### config.mk
export PLATFORM = ihp-sg13g2
export DESIGN_NAME = srm_irq_ctrl
export DESIGN_NICKNAME = d
export VERILOG_FILES = /design/src/rtl/srm_pkg.sv /design/src/rtl/srm_prio_enc.sv /design/src/rtl/srm_irq_ctrl.sv
export SDC_FILE = /design/constraint.sdc
export NUM_CORES = 1
export LEC_CHECK = 0
export ABC_AREA = 0
export ABC_CLOCK_PERIOD_IN_PS = 1400
export BUFFER_PORTS_ARGS = -buffer_cell sg13g2_buf_4
export CAP_MARGIN = 20
export CORE_UTILIZATION = 48
export CTS_BUF_LIST = sg13g2_buf_4
export CTS_CLUSTER_DIAMETER = 150
export DETAILED_ROUTE_END_ITERATION = 12
export PLACE_DENSITY = 0.83
export SLEW_MARGIN = 10
export SYNTH_ARGS = -nofsm -noshare
export SYNTH_HDL_FRONTEND = slang
export SYNTH_SLANG_ARGS = --single-unit
### constraint.sdc
create_clock -name clk -period 1.4 [get_ports clk]
set_clock_uncertainty 0.15 [all_clocks]
set_input_delay 0.28 -clock clk [delete_from_list [all_inputs] [get_ports clk]]
set_output_delay 0.28 -clock clk [all_outputs]
set_load 0.01 [all_outputs]
### src/rtl/srm_pkg.sv
// rtl/srm_pkg.sv - shared types and constants for the SRM-Starter interrupt entry path
package srm_pkg;

    typedef enum logic [1:0] {
        IDLE = 2'd0,
        SAVE = 2'd1,
        KSW  = 2'd2,
        JUMP = 2'd3
    } irq_state_t;

    // Register-file indices touched by the entry sequence (pc -> r3, kernel bit in status)
    localparam int REG_IR     = 3;
    localparam int REG_STATUS = 1;

    localparam int CAUSE_W = 4;

endpackage

### src/rtl/srm_prio_enc.sv
// rtl/srm_prio_enc.sv - lowest-index-wins priority encoder with valid flag
module srm_prio_enc #(
    parameter int W     = 8,
    parameter int IDX_W = 4
) (
    input  logic [W-1:0]     req,
    output logic [IDX_W-1:0] idx,
    output logic             valid
);

    // Scanning downward lets the lowest set index overwrite any higher one.
    always_comb begin
        idx   = '0;
        valid = 1'b0;
        for (int i = W - 1; i >= 0; i--) begin
            if (req[i]) begin
                idx   = IDX_W'(i);
                valid = 1'b1;
            end
        end
    end

endmodule

### src/rtl/srm_irq_ctrl.sv
// rtl/srm_irq_ctrl.sv - edge-latched, fixed-priority interrupt controller with handler entry sequencer
module srm_irq_ctrl
    import srm_pkg::*;
#(
    parameter int          NUM_IRQ       = 8,
    parameter logic [31:0] VECTOR_BASE   = 32'h0000_0100,
    parameter int          VECTOR_STRIDE = 16
) (
    input  logic                clk,
    input  logic                rst_n,
    input  logic [NUM_IRQ-1:0]  irq,
    input  logic                int_en,
    input  logic                insn_bound,
    input  logic                mask_we,
    input  logic                clr_we,
    input  logic [NUM_IRQ-1:0]  wdata,
    output logic [NUM_IRQ-1:0]  mask,
    output logic [NUM_IRQ-1:0]  pending,
    output logic [CAUSE_W-1:0]  cause,
    output logic                busy,
    output logic                ir_tsf,
    output logic                ks,
    output logic                vec_load,
    output logic [31:0]         vec_pc
);

    irq_state_t          state;
    irq_state_t          state_nxt;
    logic [NUM_IRQ-1:0]  irq_q;
    logic [NUM_IRQ-1:0]  rise;
    logic [NUM_IRQ-1:0]  req;
    logic [NUM_IRQ-1:0]  clr_bits;
    logic [NUM_IRQ-1:0]  take_bits;
    logic [CAUSE_W-1:0]  sel;
    logic                sel_valid;
    logic                take;

    assign rise     = irq & ~irq_q;
    assign req      = pending & mask;
    assign clr_bits = clr_we ? wdata : '0;

    srm_prio_enc #(
        .W     (NUM_IRQ),
        .IDX_W (CAUSE_W)
    ) u_prio_enc (
        .req   (req),
        .idx   (sel),
        .valid (sel_valid)
    );

    // Arbitration only happens from IDLE; once committed the sequence runs to completion.
    assign take      = (state == IDLE) && int_en && insn_bound && sel_valid;
    assign take_bits = take ? (NUM_IRQ'(1) << sel) : '0;

    always_comb begin
        state_nxt = state;
        case (state)
            IDLE:    if (take) state_nxt = SAVE;
            SAVE:    state_nxt = KSW;
            KSW:     state_nxt = JUMP;
            JUMP:    state_nxt = IDLE;
            default: state_nxt = IDLE;
        endcase
    end

    always_ff @(posedge clk or negedge rst_n) begin
        if (!rst_n) begin
            state   <= IDLE;
            irq_q   <= '0;
            pending <= '0;
            mask    <= '0;
            cause   <= '0;
        end else begin
            state   <= state_nxt;
            irq_q   <= irq;
            // A fresh edge beats both a software clear and the arbitration clear.
            pending <= (pending & ~clr_bits & ~take_bits) | rise;
            if (mask_we) begin
                mask <= wdata;
            end
            if (take) begin
                cause <= sel;
            end
        end
    end

    // Outputs decode straight from the state register, so they drop the instant reset asserts.
    assign busy     = (state != IDLE);
    assign ir_tsf   = (state == SAVE);
    assign ks       = (state == KSW);
    assign vec_load = (state == JUMP);
    assign vec_pc   = vec_load ? (VECTOR_BASE + (32'(cause) * 32'(VECTOR_STRIDE))) : 32'h0;

endmodule
# --- Word level (Yosys, flattened, before mapping) ---
# Cells that the tools add are included.
classes:
  add_sub_neg: 1
  eq_ne: 4
  n_shift: 1
  n_mux: 21
  bitwise_logic: 8
  reduce_logical: 5
ops:
  columns: ["op", "n"]
  rows:
  - ["$and A8 B8 Y8", 4]
  - ["$mux W3", 8]
  - ["$not A8 Y8", 3]
  - ["$mux W8", 2]
  - ["$add A9 B8 Y10 const A", 1]
  - ["$mux W10", 1]
  - ["$mux W1", 8]
  - ["$or A8 B8 Y8", 1]
  - ["$pmux W2 S4", 1]
  - ["$shl A1 B4 Y8 const A", 1]
  - ["$eq A2 B2 Y1 const B", 2]
  - ["$logic_and A1 B1 Y1", 3]
  - ["$eq A2 B1 Y1 const B", 1]
  - ["$logic_not A2 Y1", 1]
  - ["$mux W2", 1]
  - ["$ne A2 B2 Y1 const B", 1]
  - ["$reduce_bool A2 Y1", 1]
word_totals:
  reg_bits: 30
  input_bits: 22
  wordCells: 45

# --- Depth between registers and ports, before layout ---
# Gate-level depths: netlist (run 1).
logic_depth:
  ltp_word: 14
  mapped_depth: 6
  depth_no_buf: 5

# --- Cells and area by module ---
# Synthesis (run 1) repeated with hierarchy kept, for this count alone.
unflattened:
  cells_unflattened: 161
  area_unflattened_um2: 2665.4
by_module_without_submodules:
  columns: ["mod", "instances", "cells_per_inst", "area_per_inst_um2"]
  rows:
  - ["srm_irq_ctrl", 1, 143, 2496.6]
  - ["srm_prio_enc", 1, 18, 168.7]

# --- Worst setup path before layout (run 1) ---
# No wires, ideal clock.
synth_timing:
  path_kind: "register -> register"
  startpoint: "reg state[0]"
  endpoint: "reg pending[6]"
  setup_time_ns: 0.119
  arrival_time_ns: 0.830
  t_required_ns: 1.131
  slack_ns: 0.300
  stages_incl_launch_ff: 7
  path_buffers: 1
  synth_period_minus_slack_ns: 1.100
  cell_sequence: "dfrbpq_1 > nor2_2 > and3_1 > buf_8 > and4_1 > a221oi_1 > or2_1"
synth_via:
  elab_chain_cells: 8
synth_rtl:
  columns: ["item", "line_no", "text"]
  rows:
  - ["from (decl)", "srm_irq_ctrl.sv:27", "irq_state_t state;"]
  - ["from (signal assigned)", "srm_irq_ctrl.sv:74", "state <= state_nxt;"]
  - ["$logic_not A2 Y1", "srm_irq_ctrl.sv:52", "assign take = (state == IDLE) && int_en && insn_bound && sel_valid;"]
  - ["$logic_and A1 B1 Y1 (3 in a row)", "srm_irq_ctrl.sv:52", null]
  - ["$mux W8", "srm_irq_ctrl.sv:53", "assign take_bits = take ? (NUM_IRQ'(1) << sel) : '0;"]
  - ["$not A8 Y8", "srm_irq_ctrl.sv:77", "pending <= (pending & ~clr_bits & ~take_bits) | rise;"]
  - ["$and A8 B8 Y8", "srm_irq_ctrl.sv:77", null]
  - ["$or A8 B8 Y8", "srm_irq_ctrl.sv:77", null]
  - ["to (signal assigned)", "srm_irq_ctrl.sv:77", null]
  - ["to (decl)", "srm_irq_ctrl.sv:18", "output logic [NUM_IRQ-1:0] pending,"]
# No other way between the ends.
# A chain may end at the register's enable or synchronous reset.

# --- Worst setup path in the final report (run 1) ---
layout_timing:
  startpoint: "reg mask[2]"
  endpoint: "reg pending[2]"
layout_via:
  elab_chain_cells: 9
  elab_cells_between_ends: 13
  classes_between: "1 x shift; 7 x mux; 4 x bitwise; 1 x reduce/logical"
layout_rtl:
  columns: ["item", "line_no", "text"]
  rows:
  - ["from (decl)", "srm_irq_ctrl.sv:17", "output logic [NUM_IRQ-1:0] mask,"]
  - ["from (signal assigned)", "srm_irq_ctrl.sv:79", "mask <= wdata;"]
  - ["$and A8 B8 Y8 *", "srm_irq_ctrl.sv:39", "assign req = pending & mask;"]
  - ["$mux W3 / $mux W1 (equally long branches) (3 in a row)", "srm_prio_enc.sv:16", "if (req[i]) begin"]
  - ["$shl A1 B4 Y8 / $logic_and A1 B1 Y1 (equally long branches)", "srm_irq_ctrl.sv:53, srm_irq_ctrl.sv:52", null]
  - ["$mux W8 *", "srm_irq_ctrl.sv:53", null]
  - ["$not A8 Y8 *", "srm_irq_ctrl.sv:77", null]
  - ["$and A8 B8 Y8 *", "srm_irq_ctrl.sv:77", null]
  - ["$or A8 B8 Y8 *", "srm_irq_ctrl.sv:77", null]
# Every way passes the cells marked *; elsewhere a longest branch is shown, timed or not.

==> impl_metrics.tcl, run 1 <==
set metrics [dict create \
    status "finished clean" \
    netlist_area_mm2 0.00256 \
    die_y_um 108 \
    metal2_length_um 3100 \
    antenna_found_initial 0 \
    synth_compound_area_share_pct 10.7 \
    synth_comb_area_leader "simple AND/OR/NAND/NOR gates" \
    yosysMostFrequentCell "buf_1" \
    wl_um 5560 \
    via_per_inst 5.29 \
    worst_pin_slew_ps 319 \
    root_buffer "buf_4" \
    coreArea_mm2 0.00493 \
    grt_pass1_wl_um 8650 \
    synth_warnings 1 \
    ir_drop_mv 5.32 \
    setup_tns_ps 0 \
    yosys-top-cells-count "31 x buf_1, 29 x dfrbpq_1, 14 x nand2_1" \
    p_leak_uw 0.117 \
    min_period_ps 1260 \
    antenna_cells 0 \
    power_density_mw_per_mm2 665 \
    fp.dieArea_mm2 0.0117 \
    slew_viol_final 0 \
    cts_tree "built" \
    gp_congestion 0.510 \
    grt_usage_pct 6.87 \
    wl_metal4_um 79 \
    cp_max_fo 7 \
    internal_power_uw 1810 \
    period_share_pct 89.7 \
    drive_gt1_share_pct 27.3 \
    clock-sinks 29 \
    clockBufferDepth 2 \
    switching_share_pct 22.6 \
    crit_type "flip-flop to flip-flop" \
    dr.pass1.iters 4 \
    synth_area_leaders "dfrbpq_1 56%, buf_1 8.8%, mux2_1 5.7%" \
    postPlaceCellArea_mm2 0.00325 \
    htreeDepth 3 \
    nNetsFinal 241 \
    yosysTopAreaCell "dfrbpq_1" \
    setup_viol 0 \
    combinationalPowerShare_pct 23.8 \
    insertion_delay_ps 210 \
    drv_cap 0 \
    ys_seq_elements 29 \
    grt_pass1_vias 1269 \
    start_kind "flip-flop" \
    ant_nets 0 \
    synth.distinct_cells 24 \
    wire_per_inst_um 25.3 \
    synthMuxAreaShare_pct 5.67 \
    design_area_mm2 0.00352 \
    synth_ff_type "dfrbpq_1" \
    rsz0062_at_grt "false" \
    hold_viol 0 \
    std_cell_rows 18 \
    synth_seq_area_share_pct 55.5 \
    fp.dieW_um 108 \
    p_clk_share_pct 18.7 \
    drc 0 \
    holdCritPathClass "input pin to flip-flop" \
    max_freq_mhz 797 \
    netlist_instances 151 \
    pin_count 78 \
    post_synth_xor_area_fraction_pct 0 \
    fanout_violations 0 \
    port_buffers 48 \
    relSlewSlack_pct 87.3 \
    area_growth_pct 37.7 \
    critPathCaptureType "flip-flop" \
    taps 0 \
    grt_max_degree 9 \
    power_switching_uw 529 \
    grt_overflow 0 \
    synth-simple-area-share_pct 16.4 \
    start_util_pct 51.9 \
    wl_metal3_um 2380 \
    drt_iter0_drc 79 \
    cp.required_ps 1350 \
    num_vias 1164 \
    syn_avg_cell_area_um2 16.9 \
    synth_top_area_share_pct 55.5 \
    seq_power_share_pct 57.5 \
    numCtsBuffers 9 \
    cts_post_setup_buffers_inserted 0 \
    cp.arrival_ps 1210 \
    dp_hpwl_um 4550 \
    clk_pin_slew_ps 40 \
    cts_resized 0 \
]
==> sequential cells by signal, indices dropped and copies added (netlist names) <==
name,flops
mask,8
state,2
irq_q,8
pending,8
cause,3
==> what timing repair did <==
| item | in CTS | in global routing |
|---|---|---|
| hold endpoints to repair | 3 | 5 |
| hold buffers | 3 | 5 |
| endpoints found under the setup margin | 0 | 0 |
==> routing by layer <==
layer   global-route usage [%]  share of wire [%]
Metal2                    18.5                 56
Metal3                    10.1                 43
Metal4                       0                1.4
Metal5                       0                  0
==> cell usage in the layout (no fill, tap or decap), drive strengths merged <==
master / instances
nand2: 14
nand3: 4
nor3: 1
mux2: 8
a21oi: 7
tielo: 29
a21o: 2
nand4: 1
o21ai: 8
nor2: 3
or2: 3
inv: 11
and2: 6
buf: 62
dfrbpq: 29
a221oi: 4
nor2b: 7
a22oi: 5
and4: 1
nand2b: 6
dlygate4sd3: 8
and3: 1
==> final timing paths <==
kind	from	endpoint	slack, ps	depth (start not counted)
hold / removal	wdata[1]	mask[1]	110	2
setup reg to reg	mask[2]	pending[2]	140	5
min in group asynchronous	rst_n	pending[7]	120	1
max in group asynchronous	rst_n	irq_q[2]	680	2
hold reg to reg	irq_q[1]	pending[1]	130	1
setup / recovery	mask[2]	pending[2]	140	5
==> cell families after synthesis <==
group                  count (synthesis)
AND/OR/NAND/NOR                       47
buffers and inverters                 40
flip-flops                            29
AO/OA/AOI/OAI                         26
multiplexers                           8
other                                  1
==> power groups by stage <==
| stage | Clock, uW | Sequential, uW | Combinational, uW |
|---|---|---|---|
| after floorplan | 0 | 1360 | 245 |
| after global placement | 0 | 1350 | 527 |
| after detailed placement | 0 | 1360 | 540 |
| after CTS | 451 | 1350 | 551 |
| after global routing | 491 | 1360 | 610 |
| final | 439 | 1350 | 557 |
==> worst max-delay path, stage by stage (launching register included) <==
cell      delay, ps
dfrbpq_1        220
and2_2          140
o21ai_1          70
a22oi_1         270
nand4_1         150
a21o_1          150
==> stage by stage <==
stage	utilization (%)	instances	total power (uW)	setup slack [ps]	hold slack [ps]
final	71.4	220	2340	145	110
after global routing	71.4	220	2460	56.9	91.4
after CTS	69.8	215	2350	154	0.790
after detailed placement	65.8	200	1900	178	121
after global placement	65.8	200	1880	193	100
after floorplan	-	179	1600	300	94.4
==> final cells by class <==
type | count | area (um^2)
sequential | 29 | 1420
tie | 29 | 210
inverter | 8 | 43.5
timing repair buffer | 61 | 864
fill | 224 | 1410
clock inverter | 3 | 16.3
multi-input combinational | 81 | 838
clock buffer | 9 | 131
(Power assumes the default switching activity.)
==> run 2: changes to the inputs <==
CORE_MARGIN = 20   (was default)
==> impl_metrics.tcl, run 2 (synthesis results as in run 1) <==
set metrics [dict create \
    most-common-layout-cells "57 x buf_4, 29 x tielo, 29 x dfrbpq_1" \
    largest_registers "irq_q: 8 flops, mask: 8 flops, pending: 8 flops" \
    fp.dieArea_mm2 0.0128 \
    rsz0062_at_grt "false" \
    total_power_uw 2350 \
    cp.arrival_ps 810 \
    cts_hold_buf 8 \
    setup_viol 0 \
    std_cell_rows 18 \
    cts_post_setup_buffers_inserted 0 \
    wire_per_inst_um 25.9 \
    p_leak_uw 0.118 \
    grt_overflow 0 \
    holdCritPathClass "input pin to flip-flop" \
    setup_tns_ps 0 \
    critPathCaptureType "primary output" \
    drive_gt1_share_pct 27.3 \
    status "finished clean" \
    pin_count 78 \
    die_y_um 113 \
    gp_congestion 0.543 \
    nNetsFinal 241 \
    cts_tree "built" \
    final_common_cell "buf_4" \
    cp_max_fo 5 \
    start_kind "flip-flop" \
    antenna_found_initial 0 \
    cp.required_ps 970 \
    fp.dieW_um 113 \
    grt_usage_pct 6.51 \
    clock-sinks 29 \
    root_buffer "buf_4" \
    drc 0 \
    coreArea_mm2 0.00493 \
    dr.pass1.iters 4 \
    start_util_pct 51.9 \
    insertion_delay_ps 220 \
    cp.buffers_inverters 1 \
    critPathMaxStageDelay_ps 220 \
    max_freq_mhz 808 \
    port_buffers 48 \
    slew_viol_final 0 \
    clk_pin_slew_ps 40 \
    drt_iter0_drc 75 \
    slowest_stage "dfrbpq_1" \
    relSlewSlack_pct 88.4 \
    path_delay_family "simple AND/OR/NAND/NOR gates" \
    grt_pass1_vias 1249 \
    crit_type "flip-flop to primary output" \
    area_growth_pct 37.7 \
    via_per_inst 5.10 \
    taps 0 \
    min_period_ps 1240 \
    ir_drop_mv 3.42 \
    wl_um 5700 \
    antenna_cells 0 \
    power_density_mw_per_mm2 666 \
    grt_max_degree 9 \
    hold_viol 0 \
    worst_pin_slew_ps 290 \
    clockBufferDepth 2 \
    ant_nets 0 \
    crit_chain "and2_1 > and2_1 > buf_4" \
    dp_hpwl_um 4690 \
    numCtsBuffers 9 \
    crit_top_cell "and2_1" \
    whs_ps 106 \
    period_share_pct 88.3 \
    htreeDepth 3 \
    grt_pass1_wl_um 8590 \
    cts_resized 0 \
    num_vias 1121 \
    drv_cap 0 \
    fanout_violations 0 \
]
[run 2: cell counts in the layout (fill, tap and decap cells not counted)]
Identical to the previous run, type by type.
[run 2: where the power goes]
group	internal (uW)	total (uW)	switching [uW]
registers	1270	1350	78.2
logic	303	559	256
clock network	241	439	198
[run 2: cell type report]
cell class,count,area [um^2]
Inverter,8,43.5
Sequential cell,29,1420
Timing Repair Buffer,61,864
Multi-Input combinational cell,81,838
Clock buffer,9,131
Fill cell,215,1410
Tie cell,29,210
Clock inverter,3,16.3
[run 2: metrics by stage]
stage | util (%) | instance area [um^2] | worst slack, ps | std cells
after CTS | 71.4 | 3520 | 150 | 220
after floorplan | - | 2760 | 300 | 179
after detailed placement | 65.8 | 3250 | 190 | 200
final | 71.4 | 3520 | 163 | 220
after global placement | 65.8 | 3250 | 234 | 200
after global routing | 71.4 | 3520 | 94.8 | 220
[run 2: worst paths after layout]
kind,start,end,slack [ps],cells past startpoint
worst max-delay path,state[0],vec_pc[6],160,3
max in group asynchronous,rst_n,irq_q[5],680,2
min in group asynchronous,rst_n,pending[2],120,1
worst min-delay path,wdata[0],mask[0],110,2
worst min register to register,irq_q[1],pending[1],110,1
worst max register to register,pending[2],pending[2],180,5
[run 2: per-layer routing]
metal / routed length (um) / vias up / global-route usage, % / part of all wire, %
Metal1: - / 608 / - / -
Metal2: 3170 / 499 / 17.2 / 56
Metal3: 2460 / 14 / 9.83 / 43
Metal4: 73 / 0 / 0 / 1.3
Metal5: 0 / - / 0 / 0
==> run 3: changes to the inputs <==
BUFFER_PORTS_ARGS = -buffer_cell sg13g2_buf_2   (was -buffer_cell sg13g2_buf_4)
==> impl_metrics.tcl, run 3 (synthesis results as in run 1) <==
set metrics [dict create \
    drv_cap 0 \
    final.setup.worst_slack_ps 167 \
    fp.dieArea_mm2 0.0128 \
    final_common_cell "buf_2" \
    clock-sinks 29 \
    ant_nets 0 \
    fillers 266 \
    fp.dieW_um 113 \
    status "finished clean" \
    pin_count 78 \
    antenna_found_initial 0 \
    critPathCaptureType "flip-flop" \
    place_ws_ps 183 \
    drive_gt1_share_pct 27.4 \
    drt_iter0_drc 113 \
    drc 0 \
    slowest_stage "a22oi_1" \
    dp_hpwl_um 4670 \
    root_buffer "buf_4" \
    grt_usage_pct 6.19 \
    htreeDepth 3 \
    setup_viol 0 \
    slew_viol_final 0 \
    die_y_um 113 \
    gp_congestion 0.543 \
    start_kind "flip-flop" \
    cp.buffers_inverters 0 \
    cts_tree "built" \
    grt_pass1_vias 1228 \
    clk_pin_slew_ps 40 \
    relSlewSlack_pct 87.3 \
    dr.pass1.iters 4 \
    min_period_ps 1230 \
    largest_registers "irq_q: 8 flops, mask: 8 flops, pending: 8 flops" \
    worst_pin_slew_ps 317 \
    taps 0 \
    antenna_cells 0 \
    ff2ff_setup_slack_ps 170 \
    period_share_pct 88.1 \
    rsz0062_at_grt "false" \
    cp.arrival_ps 1180 \
    setup_tns_ps 0 \
    numCtsBuffers 9 \
    cp_max_fo 7 \
    max_freq_mhz 811 \
    crit_chain "and2_2 > o21ai_1 > a22oi_1 > nand4_1 > a21o_1" \
    hold_viol 0 \
    coreArea_mm2 0.00493 \
    area_growth_pct 26.9 \
    wire_per_inst_um 25.8 \
    path_delay_family "compound AO/OA/AOI/OAI gates" \
    num_vias 1119 \
    insertion_delay_ps 210 \
    reg2reg_depth 5 \
    ir_drop_mv 5.31 \
    crit_type "flip-flop to flip-flop" \
    critPathMaxStageDelay_ps 270 \
    cp.required_ps 1350 \
    grt_max_degree 9 \
    grt_overflow 0 \
    port_buffers 48 \
    holdCritPathClass "input pin to flip-flop" \
    path_depth 5 \
    via_per_inst 5.11 \
    grt_pass1_wl_um 8250 \
    most-common-layout-cells "48 x buf_2, 29 x tielo, 29 x dfrbpq_1" \
    fanout_violations 0 \
    nNetsFinal 240 \
    p_leak_uw 0.122 \
    wl_um 5650 \
    clockBufferDepth 2 \
    start_util_pct 51.9 \
    whs_path_depth 1 \
    std_cell_rows 18 \
    power_density_mw_per_mm2 690 \
]
[run 3: cell count changes in the layout (fill, tap and decap cells not counted), sizes merged]
cell / delta
dlygate4sd3: -1
[run 3: through the flow]
stage	std cells	hold slack [ps]	cell area, um^2	utilization (%)	total power [uW]
2_1_floorplan	179	94.4	2760	-	1600
3_3_place_gp	200	100	2980	60.5	1790
3_5_place_dp	200	111	2980	60.5	1810
4_1_cts	212	3.22	3130	63.5	2240
5_1_grt	219	2.17	3250	65.8	2360
6_report	219	12.8	3250	65.8	2240
[run 3: metal layers]
layer	global-route usage (%)	vias to the layer above	wire length, um
Metal5	0	-	0
Metal3	9.66	18	2420
Metal1	-	605	-
Metal2	15.4	496	3070
Metal4	0.537	0	158
[run 3: worst paths after layout]
| kind | startpoint | to |
|---|---|---|
| max | mask[2] | pending[2] |
| min | irq[0] | irq_q[0] |
| max reg2reg | mask[2] | pending[2] |
| min reg2reg | irq_q[1] | pending[1] |
| max in group asynchronous | rst_n | cause[2] |
| min in group asynchronous | rst_n | pending[2] |
[run 3: layout make-up]
class	count	area [um^2]	area share, %
sequential	29	1420	43.8
multi-input combinational	81	838	25.8
timing repair buffer	60	586	18.1
tie	29	210	6.48
clock buffer	9	131	4.02
inverter	8	43.5	1.34
clock inverter	3	16.3	0.503
[run 3: report_power, final]
| part | switching (uW) | total, uW | internal (uW) |
|---|---|---|---|
| registers | 71.3 | 1340 | 1270 |
| logic | 249 | 465 | 216 |
| clock network | 191 | 432 | 241 |
| total | 511 | 2240 | 1730 |
[run 3: timing repair]
action | 4_1_cts | 5_1_grt
hold buffers | 0 | 7
hold endpoints to repair | 0 | 7
setup buffers | 0 | 0
resized for setup | 0 | 0
[run 3: worst register-to-register path, stage by stage, from the launching register on]
cell and delay [ps]:
dfrbpq_1 210, and2_2 130, o21ai_1 70, a22oi_1 270, nand4_1 150, a21o_1 140
